File: config.mk
export PLATFORM = asap7
export DESIGN_NAME = mix_word
export DESIGN_NICKNAME = d
export VERILOG_FILES = /design/src/rtl/mix_word.sv
export SDC_FILE = /design/constraint.sdc
export NUM_CORES = 1
export LEC_CHECK = 0
export BUFFER_PORTS_ARGS = -buffer_cell BUFx2_ASAP7_75t_R
export CAP_MARGIN = 20
export CELL_PAD_IN_SITES_DETAIL_PLACEMENT = 1
export CELL_PAD_IN_SITES_GLOBAL_PLACEMENT = 2
export CORE_MARGIN = 1
export CORE_UTILIZATION = 40
export CORNER = WC
export DETAILED_ROUTE_END_ITERATION = 10
export PLACE_DENSITY_LB_ADDON = 0.1
export SYNTH_ARGS = -nofsm -noshare
export SYNTH_HDL_FRONTEND = slang
export SYNTH_SLANG_ARGS = --single-unit
File: constraint.sdc
# times in ps, capacitances in fF
create_clock -name clk -period 577 [get_ports clk]
set_input_delay 115.4 -clock clk [delete_from_list [all_inputs] [get_ports clk]]
set_output_delay 115.4 -clock clk [all_outputs]
set_load 10 [all_outputs]
File: src/rtl/mix_word.sv
// AES MixColumns / InvMixColumns on a single 32-bit column, mode chosen per word.
// Latency: 1 cycle (registered output), one word per clock.
// Backpressure: none; a word is accepted on every cycle that in_valid is high.
module mix_word (
    input  logic        clk,
    input  logic        rst,
    input  logic        in_valid,
    input  logic        inverse,
    input  logic [31:0] word,
    output logic        out_valid,
    output logic [31:0] mixed_word
);

    // GF(2^8) multiply by 2, reduced modulo x^8+x^4+x^3+x+1.
    function automatic logic [7:0] xtime(input logic [7:0] x);
        return {x[6:0], 1'b0} ^ (x[7] ? 8'h1B : 8'h00);
    endfunction

    logic [7:0] a [4];
    logic [7:0] m2 [4];
    logic [7:0] m3 [4];
    logic [7:0] m4 [4];
    logic [7:0] m8 [4];
    logic [7:0] m9 [4];
    logic [7:0] mb [4];
    logic [7:0] md [4];
    logic [7:0] me [4];
    logic [7:0] fwd [4];
    logic [7:0] inv [4];
    logic [31:0] result;

    always_comb begin
        for (int i = 0; i < 4; i++) begin
            a[i]  = word[31-8*i -: 8];
            m2[i] = xtime(a[i]);
            m4[i] = xtime(m2[i]);
            m8[i] = xtime(m4[i]);
            m3[i] = m2[i] ^ a[i];
            m9[i] = m8[i] ^ a[i];
            mb[i] = m8[i] ^ m2[i] ^ a[i];
            md[i] = m8[i] ^ m4[i] ^ a[i];
            me[i] = m8[i] ^ m4[i] ^ m2[i];
        end

        fwd[0] = m2[0] ^ m3[1] ^ a[2]  ^ a[3];
        fwd[1] = a[0]  ^ m2[1] ^ m3[2] ^ a[3];
        fwd[2] = a[0]  ^ a[1]  ^ m2[2] ^ m3[3];
        fwd[3] = m3[0] ^ a[1]  ^ a[2]  ^ m2[3];

        inv[0] = me[0] ^ mb[1] ^ md[2] ^ m9[3];
        inv[1] = m9[0] ^ me[1] ^ mb[2] ^ md[3];
        inv[2] = md[0] ^ m9[1] ^ me[2] ^ mb[3];
        inv[3] = mb[0] ^ md[1] ^ m9[2] ^ me[3];

        result = inverse ? {inv[0], inv[1], inv[2], inv[3]}
                         : {fwd[0], fwd[1], fwd[2], fwd[3]};
    end

    always_ff @(posedge clk) begin
        if (rst) begin
            out_valid  <= 1'b0;
            mixed_word <= 32'h0;
        end else begin
            out_valid <= in_valid;
            if (in_valid) begin
                mixed_word <= result;
            end
        end
    end

endmodule

==> run metrics, run 1 <==
status=complete, no violations; Sw Share=0.407; row cnt=49; power share of the clock group=0.101; cell-internal power=252 uW; crit-path max FO=8; Yosys top cell by area=XNOR2x2; Post-synth top flop=DFFHQNx1; Clock Skew=0 ps; Inst Count DP=649; PwrDens=roughly 5400 nW/um^2; Final Cycle Share=0.778; register area share after synthesis=0.131; final net count=between 500 and 600; die area=242 sq um; Max Buffers Root-to-Sink=2; CTS Sinks=33; routed len/inst=2.54 um; M2 Wirelength=781 um; Syn Area/Cell=0.145 sq um; WHS Path Cells=1; hpwl dp=1410 um; Pleak=824 nW; WL M3=~750 um; Syn Inst Count=between 500 and 600; drt total wl=1670 um; Slew headroom=0.234; DR vias=4205; area of the mapped netlist=73.6 sq um; Ports=69; GRT Overall Usage=0.0838; max-slew violations=0; share of layout cells above drive strength 1=0.589; CTS root buf=BUFx4; synth warn=1; CP Capture Type=flop; CTS tree=built; first-pass GRT wire length=2460 um; initial drt markers=69; Worst EP required=633 ps; CP Data Arrival Time=505 ps; port bufs=68; Die Y=15.6 um; M4 routed WL=94 um; vias in the first global route=4000; Worst-Skew Late Latency=78 ps; most frequent cells in the layout=XNOR2x2 (157), BUFx2 (84), XNOR2x1 (82), INVx1 (35); Synth area leaders=XNOR2x2 (34%), XNOR2x1 (19%), DFFHQNx1 (13%); DRC Markers=0; hold_sp=mixed_word[12]$_SDFFE_PP0P_; Final Hold Viols=0; total CTS buffers=5; final non-filler cell total=approximately 660; Antenna Violating Nets Remaining=0; Unique masters post-synth=25; most common cell after layout, fill and taps aside=XNOR2x2; antenna fix cells=0; GP Congestion=0.570; Syn Nets=545; Core ar.=179 sq um; startpoint class of the critical path=primary input; Post-synth ARST share=0; VDD IR max=around 1300 uV; part of the power in registers=0.165; largest net degree at the start of global routing=30; postcts setup bufs=0; Max Freq=2230 MHz; Net Sw Power=174 uW; CTS H-tree lvls=2; area grow syn2layout=8.06%; Comb power frac=0.733; Starting Density=0.412; r2r worst-path depth=6; cts repair resizes=0; reg2reg end=mixed_word[4]$_SDFFE_PP0P_; Reg2Reg Setup Slack=289 ps; fin crit period=449 ps; Post-CTS Hold Fix Bufs=0; Setup violations, final=0; placed standard-cell area=78.6 sq um; worst slew pin tran=245 ps; top-area cell type share of the netlist area=0.342; max cap viols=0; setup TNS=0 ps; Synth Register Bits=33; reg2reg start=mixed_word[4]$_SDFFE_PP0P_; Die Width=15.6 um; total grt overflow=0; Design Area, Final=79.5 sq um; Setup Crit Path Kind=primary input to flop; max layer used=M5; worst hold-check path type=flop to flop; vias per cell=6.40; Hold Path End=mixed_word[12]$_SDFFE_PP0P_; CTS clock-pin slew for the worst setup and hold paths=roughly 32 ps; RSZ-0062 raised after global routing=false; drt pass-1 iters=3
## cells in the mapped netlist (3+ instances only)
cell type	instances
AND2x2	13
AND4x1	4
AND3x1	3
OA211x2	18
XNOR2x1	82
OA21x2	15
OR4x1	4
XNOR2x2	157
XOR2x2	33
XOR2x1	6
DFFHQNx1	33
NAND2x1	13
BUFx4f	4
AOI21x1	7
AOI211x1	8
INVx1	36
AO21x1	31
BUFx3	6
BUFx6f	10
BUFx2	21
## sequential cells by signal, summed over array words and instances (netlist names)
name / cells
mixed_word: 32
out_valid: 1
## worst max-delay path: stages
cell     delay, ps
BUFx2           47
XNOR2x1         75
XOR2x1          57
XNOR2x1         50
XNOR2x2         65
AND2x2          36
XNOR2x1         35
AOI21x1         18
## cell families after synthesis
logic type	Yosys count	share of synthesized area
AOI/OAI and AO/OA	81	0.120
xor gates and xnor gates	278	0.623
buffers and inverters	77	0.0755
DFF	33	0.131
and+or+nand+nor	40	0.0509
## cell type report
cell class	count	area (sq um)
fillers	1100	99.1
repair buffers	83	6.05
flip-flops and latches	33	9.62
clock buffers	8	0.991
multi-input cells	399	58.4
well taps	98	2.86
inverters	36	1.59
## per-stage QoR
step           setup WS (ps)  hold WS, ps  power [mW]   util
6_report                 128         89.0       0.427  0.445
5_1_grt                  120         93.4       0.443  0.445
4_1_cts                  126         89.6       0.430  0.445
3_5_place_dp            38.5         88.0       0.387  0.440
3_3_place_gp            43.0         88.2       0.386  0.440
2_1_floorplan           78.8         84.1       0.349      -
## per-layer routing
metal  vias up  global-route usage
M7           -                   0
M6           0                   0
M5           0              0.0161
M4          34              0.0147
M3         182               0.158
M2        2429               0.219
M1        1560                   -
## worst max path at each step
| stage | start | endpoint | slack, ps |
|---|---|---|---|
| 3_5_place_dp | word[7] | mixed_word[6]$_SDFFE_PP0P_ | 38 |
| 3_3_place_gp | word[7] | mixed_word[3]$_SDFFE_PP0P_ | 43 |
| 2_1_floorplan | word[15] | mixed_word[14]$_SDFFE_PP0P_ | 79 |
| 6_report | word[7] | mixed_word[22]$_SDFFE_PP0P_ | 128 |
| 4_1_cts | word[7] | mixed_word[22]$_SDFFE_PP0P_ | 126 |
| 5_1_grt | word[7] | mixed_word[3]$_SDFFE_PP0P_ | 120 |
## power groups by stage
stage / clock (mW) / combinational, mW / sequential, mW
3_3_place_gp: 0 / 0.314 / 0.0726
3_5_place_dp: 0 / 0.315 / 0.0726
6_report: 0.0433 / 0.313 / 0.0706
2_1_floorplan: 0 / 0.277 / 0.0721
4_1_cts: 0.0442 / 0.315 / 0.0707
5_1_grt: 0.0459 / 0.325 / 0.0712
No activity file was read; power rests on OpenSTA's default activity.
==> inputs of run 2 (changes only) <==
Settings changed: CORE_UTILIZATION 40 to 37.
Clock period 577 ps to 365 ps, I/O delays scaled along.
==> run metrics, run 2 (same netlist as run 1, synthesis figures left out) <==
CP most frequent cell=XNOR2x1; largest net degree at the start of global routing=30; row cnt=51; Max Buffers Root-to-Sink=2; Final Cycle Share=1.00; Worst EP required=approximately 440 ps; fin crit period=366 ps; antenna fix cells=0; startpoint class of the critical path=primary input; status=complete, but fails checks; Reg with most FFs=mixed_word; Post-CTS Hold Fix Bufs=0; most frequent cells in the layout=XNOR2x2 (157), BUFx2 (141), XNOR2x1 (82), INVx1 (35); Worst-Skew Late Latency=78 ps; first-pass GRT wire length=between 2000 and 3000 um; GP Congestion=0.552; routed len/inst=2.33 um; vias in the first global route=4653; CTS clock-pin slew for the worst setup and hold paths=32 ps; M4 routed WL=91 um; final core occ=0.467; DRC Markers=0; Die Width=16.1 um; M3 Resource Use GR=0.176; CTS Sinks=33; placed standard-cell area=86.7 sq um; CP Data Arrival Time=438 ps; slowest stage delay, CP=about 58 ps; worst hold-check path type=primary input to flop; total grt overflow=0; most common cell after layout, fill and taps aside=XNOR2x2; area grow syn2layout=22.6%; Pleak=roughly 1000 nW; Core ar.=193 sq um; Max Freq=2730 MHz; final total power=around 700 uW; CTS tree=built; Largest regs=mixed_word x32, out_valid x1; Final Hold Viols=0; drt total wl=~1800 um; failing checks=setup timing; die area=259 sq um; PwrDens=~7800 nW/um^2; Inst Count DP=752; Die Y=16.1 um; Design Area, Final=90.3 sq um; CP cell instances=BUFx12f, XNOR2x1, BUFx3, XNOR2x1, XNOR2x1, XNOR2x1, AND2x2, OA21x2, OR4x1; WL M3=approximately 880 um; max-slew violations=0; Slew headroom=0.621; hpwl dp=between 1500 and 2000 um; DR vias=between 4000 and 5000; Clock Skew=0 ps; drt pass-1 iters=2; max cap viols=0; # fillers=1258; final net count=between 700 and 800; RSZ-0062 raised after global routing=true; worst slew pin tran=121 ps; port bufs=68; final worst setup slack=-0.969 ps; vias per cell=6.08; Critical-path top delay cell=XNOR2x1; GRT M2 Usage=0.208; M2 Wirelength=802 um; CTS root buf=BUFx4; total CTS buffers=5; CTS H-tree lvls=2; GRT Overall Usage=0.0855; CP Capture Type=flop; VDD IR max=1900 uV; Ports=69; share of layout cells above drive strength 1=0.657; max FFs per register=32; final non-filler cell total=773; initial drt markers=48; Starting Density=0.381; GR Util M4=0.0142; Top Usage Layer GRT=M2; Setup Crit Path Kind=primary input to flop; crit-path max FO=6; Setup violations, final=1; Antenna Violating Nets Remaining=0
## run 2: changes by cell type in the layout (fill, tap and decap cells not counted), sizes merged
cell and delta:
BUF +111, INV +1
## run 2: stage by stage
| stage | hold WS [ps] | setup slack, ps | TNS [ps] |
|---|---|---|---|
| after floorplan | 84.1 | -81.7 | -1675 |
| after global placement | 87.9 | -120 | -3085 |
| after detailed placement | 86.5 | -122 | -3163 |
| after CTS | 67.3 | -0.000638 | 0 |
| after global routing | 69.2 | -3.08 | -7.24 |
| final | 70.0 | -0.969 | -0.969 |
## run 2: where the power goes
part	switching, mW	total [mW]	internal, mW
Clock	0.0288	0.0550	0.0262
Combinational	0.248	0.536	0.287
Sequential	0.00598	0.112	0.106
## run 2: path summary, 6_finish.rpt
kind | to | cells after the start | slack (ps) | from
setup / recovery | mixed_word[4]$_SDFFE_PP0P_ | 9 | -1 | word[7]
hold / removal | mixed_word[3]$_SDFFE_PP0P_ | 3 | 70 | in_valid
setup reg to reg | mixed_word[4]$_SDFFE_PP0P_ | 6 | 80 | mixed_word[4]$_SDFFE_PP0P_
hold reg to reg | mixed_word[15]$_SDFFE_PP0P_ | 1 | 88 | mixed_word[15]$_SDFFE_PP0P_
## run 2: layout make-up
cell class	instances	area, sq um	area share
flip-flops and latches	33	9.62	0.107
clock inverters	1	0.0729	0.000807
clock buffers	7	0.700	0.00775
multi-input cells	399	58.5	0.648
well taps	102	2.97	0.0329
repair buffers	195	16.8	0.186
inverters	36	1.59	0.0176
## run 2: critical path, delay by kind of cell
family / cells / cell delay [ps]
xor+xnor: 4 / 167
simple gates: 2 / 87
buf+inv: 2 / 70
compound gates: 1 / 36
## run 2: timing repair
action | CTS | global route
pin swaps | 32 | 50
setup endpoints to repair | 26 | 23
setup buffers | 9 | 5
resized for setup | 32 | 26
## run 2: metal layers
layer,share of wire,vias up
M7,0,-
M6,0,0
M5,0.019,0
M4,0.050,30
M3,0.49,163
M2,0.44,2724
M1,-,1784
==> inputs of run 3 (changes only) <==
Settings changed: PLACE_DENSITY_LB_ADDON 0.1 to 0.12.
==> run metrics, run 3 (same netlist as run 1, synthesis figures left out) <==
placed standard-cell area=86.5 sq um; Hold Path End=mixed_word[3]$_SDFFE_PP0P_; Final Cycle Share=0.999; drt total wl=~1800 um; r2r worst-path depth=6; port bufs=68; total CTS buffers=5; VDD IR max=between 2000 and 2500 uV; max FFs per register=32; hold_sp=in_valid; most frequent cells in the layout=XNOR2x2 (157), BUFx2 (135), XNOR2x1 (82), BUFx3 (38), INVx1 (35); Post-CTS Hold Fix Bufs=0; startpoint class of the critical path=primary input; Worst-Skew Late Latency=about 78 ps; Ports=69; DP Worst Slack=-121 ps; Max Freq=2740 MHz; Final Hold Viols=0; setup TNS=0 ps; routed len/inst=2.29 um; Starting Density=0.381; CTS root buf=BUFx4; max-slew violations=0; Slew headroom=0.648; DR vias=4650; Setup Crit Path Kind=primary input to flop; Setup violations, final=0; Reg2Reg Setup Slack=80 ps; GP Congestion=0.566; Max Buffers Root-to-Sink=2; reg2reg end=mixed_word[4]$_SDFFE_PP0P_; PwrDens=between 7000 and 8000 nW/um^2; antenna fix cells=0; Die Width=16.1 um; WHS Path Cells=3; max cap viols=0; CTS H-tree lvls=2; reg2reg start=mixed_word[4]$_SDFFE_PP0P_; status=complete, no violations; final net count=701; total grt overflow=0; CP Data Arrival Time=424 ps; vias per cell=6.05; final worst setup slack=0.533 ps; first-pass GRT wire length=2650 um; Reg with most FFs=mixed_word; Clock Skew=0 ps; row cnt=51; final core occ=0.462; area grow syn2layout=21.4%; most common cell after layout, fill and taps aside=XNOR2x2; CTS Sinks=33; CTS tree=built; Design Area, Final=approximately 90 sq um; crit-path max FO=6; Worst EP required=425 ps; largest net degree at the start of global routing=33; die area=259 sq um; GRT Overall Usage=0.0827; vias in the first global route=approximately 4500; initial drt markers=60; RSZ-0062 raised after global routing=true; CTS clock-pin slew for the worst setup and hold paths=slightly below 30 ps; Pleak=977 nW; Largest regs=mixed_word x32, out_valid x1; worst slew pin tran=between 100 and 150 ps; Core ar.=193 sq um; hpwl dp=~1500 um; Antenna Violating Nets Remaining=0; DRC Markers=0; worst hold-check path type=primary input to flop; Die Y=16.1 um; share of layout cells above drive strength 1=0.655; fin crit period=364 ps; CP Capture Type=flop; drt pass-1 iters=4
-- run 3: changes by cell type in the layout (fill, tap and decap cells not counted) --
cell     previous run  this run
BUFx6f             17        10
BUFx2             141       135
AND2x2             12        13
AND2x4              2         1
BUFx12f             4         3
BUFx3              30        38
BUFx5               1         2
BUFx4f              4         5
INVx3               1         0
-- run 3: through the flow --
step,std cells,hold slack [ps],power (mW)
finish,768,70.2,0.697
global route,768,70.6,0.724
CTS,761,66.2,0.699
detailed placement,751,87.1,0.642
global placement,751,87.6,0.638
floorplan,509,84.1,0.558
-- run 3: cell type report --
| cell class | count | area [sq um] |
|---|---|---|
| clock buffer | 8 | 0.729 |
| tap | 102 | 2.97 |
| multi-input combinational | 399 | 58.4 |
| sequential | 33 | 9.62 |
| timing repair buffer | 190 | 16.0 |
| fill | 1237 | 104 |
| inverter | 36 | 1.59 |
-- run 3: what timing repair did --
item / 4_1_cts / 5_1_grt
setup endpoints to repair: 25 / 18
setup buffers: 2 / 7
resized for setup: 38 / 16
cloned: 0 / 0
pin swaps: 34 / 40
-- run 3: worst max-delay path by stage --
| stage | from | slack [ps] | end | depth (start not counted) |
|---|---|---|---|---|
| after CTS | word[7] | -0.5 | mixed_word[12]$_SDFFE_PP0P_ | 8 |
| after detailed placement | word[7] | -121 | mixed_word[8]$_SDFFE_PP0P_ | 9 |
| after global placement | word[7] | -120 | mixed_word[8]$_SDFFE_PP0P_ | 9 |
| after floorplan | word[15] | -82 | mixed_word[14]$_SDFFE_PP0P_ | 9 |
| after global routing | word[17] | -2 | mixed_word[12]$_SDFFE_PP0P_ | 8 |
| final | word[21] | 0.5 | mixed_word[19]$_SDFFE_PP0P_ | 8 |
-- run 3: worst max-delay path, cell delays in order --
cell,delay [ps]
BUFx3,32
XNOR2x2,62
XNOR2x2,45
XNOR2x2,53
XNOR2x2,46
XNOR2x1,32
AO21x1,41
OA21x2,38
-- run 3: report_power, final --
part           total (mW)  leakage (nW)  internal [mW]  switching [mW]
Combinational       0.533           872          0.285           0.247
Sequential          0.112          94.1          0.106         0.00586
Clock              0.0526          11.1         0.0255          0.0270
-- run 3: routing by layer --
layer  part of all wire  global-route usage  wire length [um]
M2                 0.45               0.205               791
M3                 0.49               0.167               856
M4                0.043              0.0127                75
M5                0.020              0.0151                36
M6                    0                   0                 0
M7                    0                   0                 0
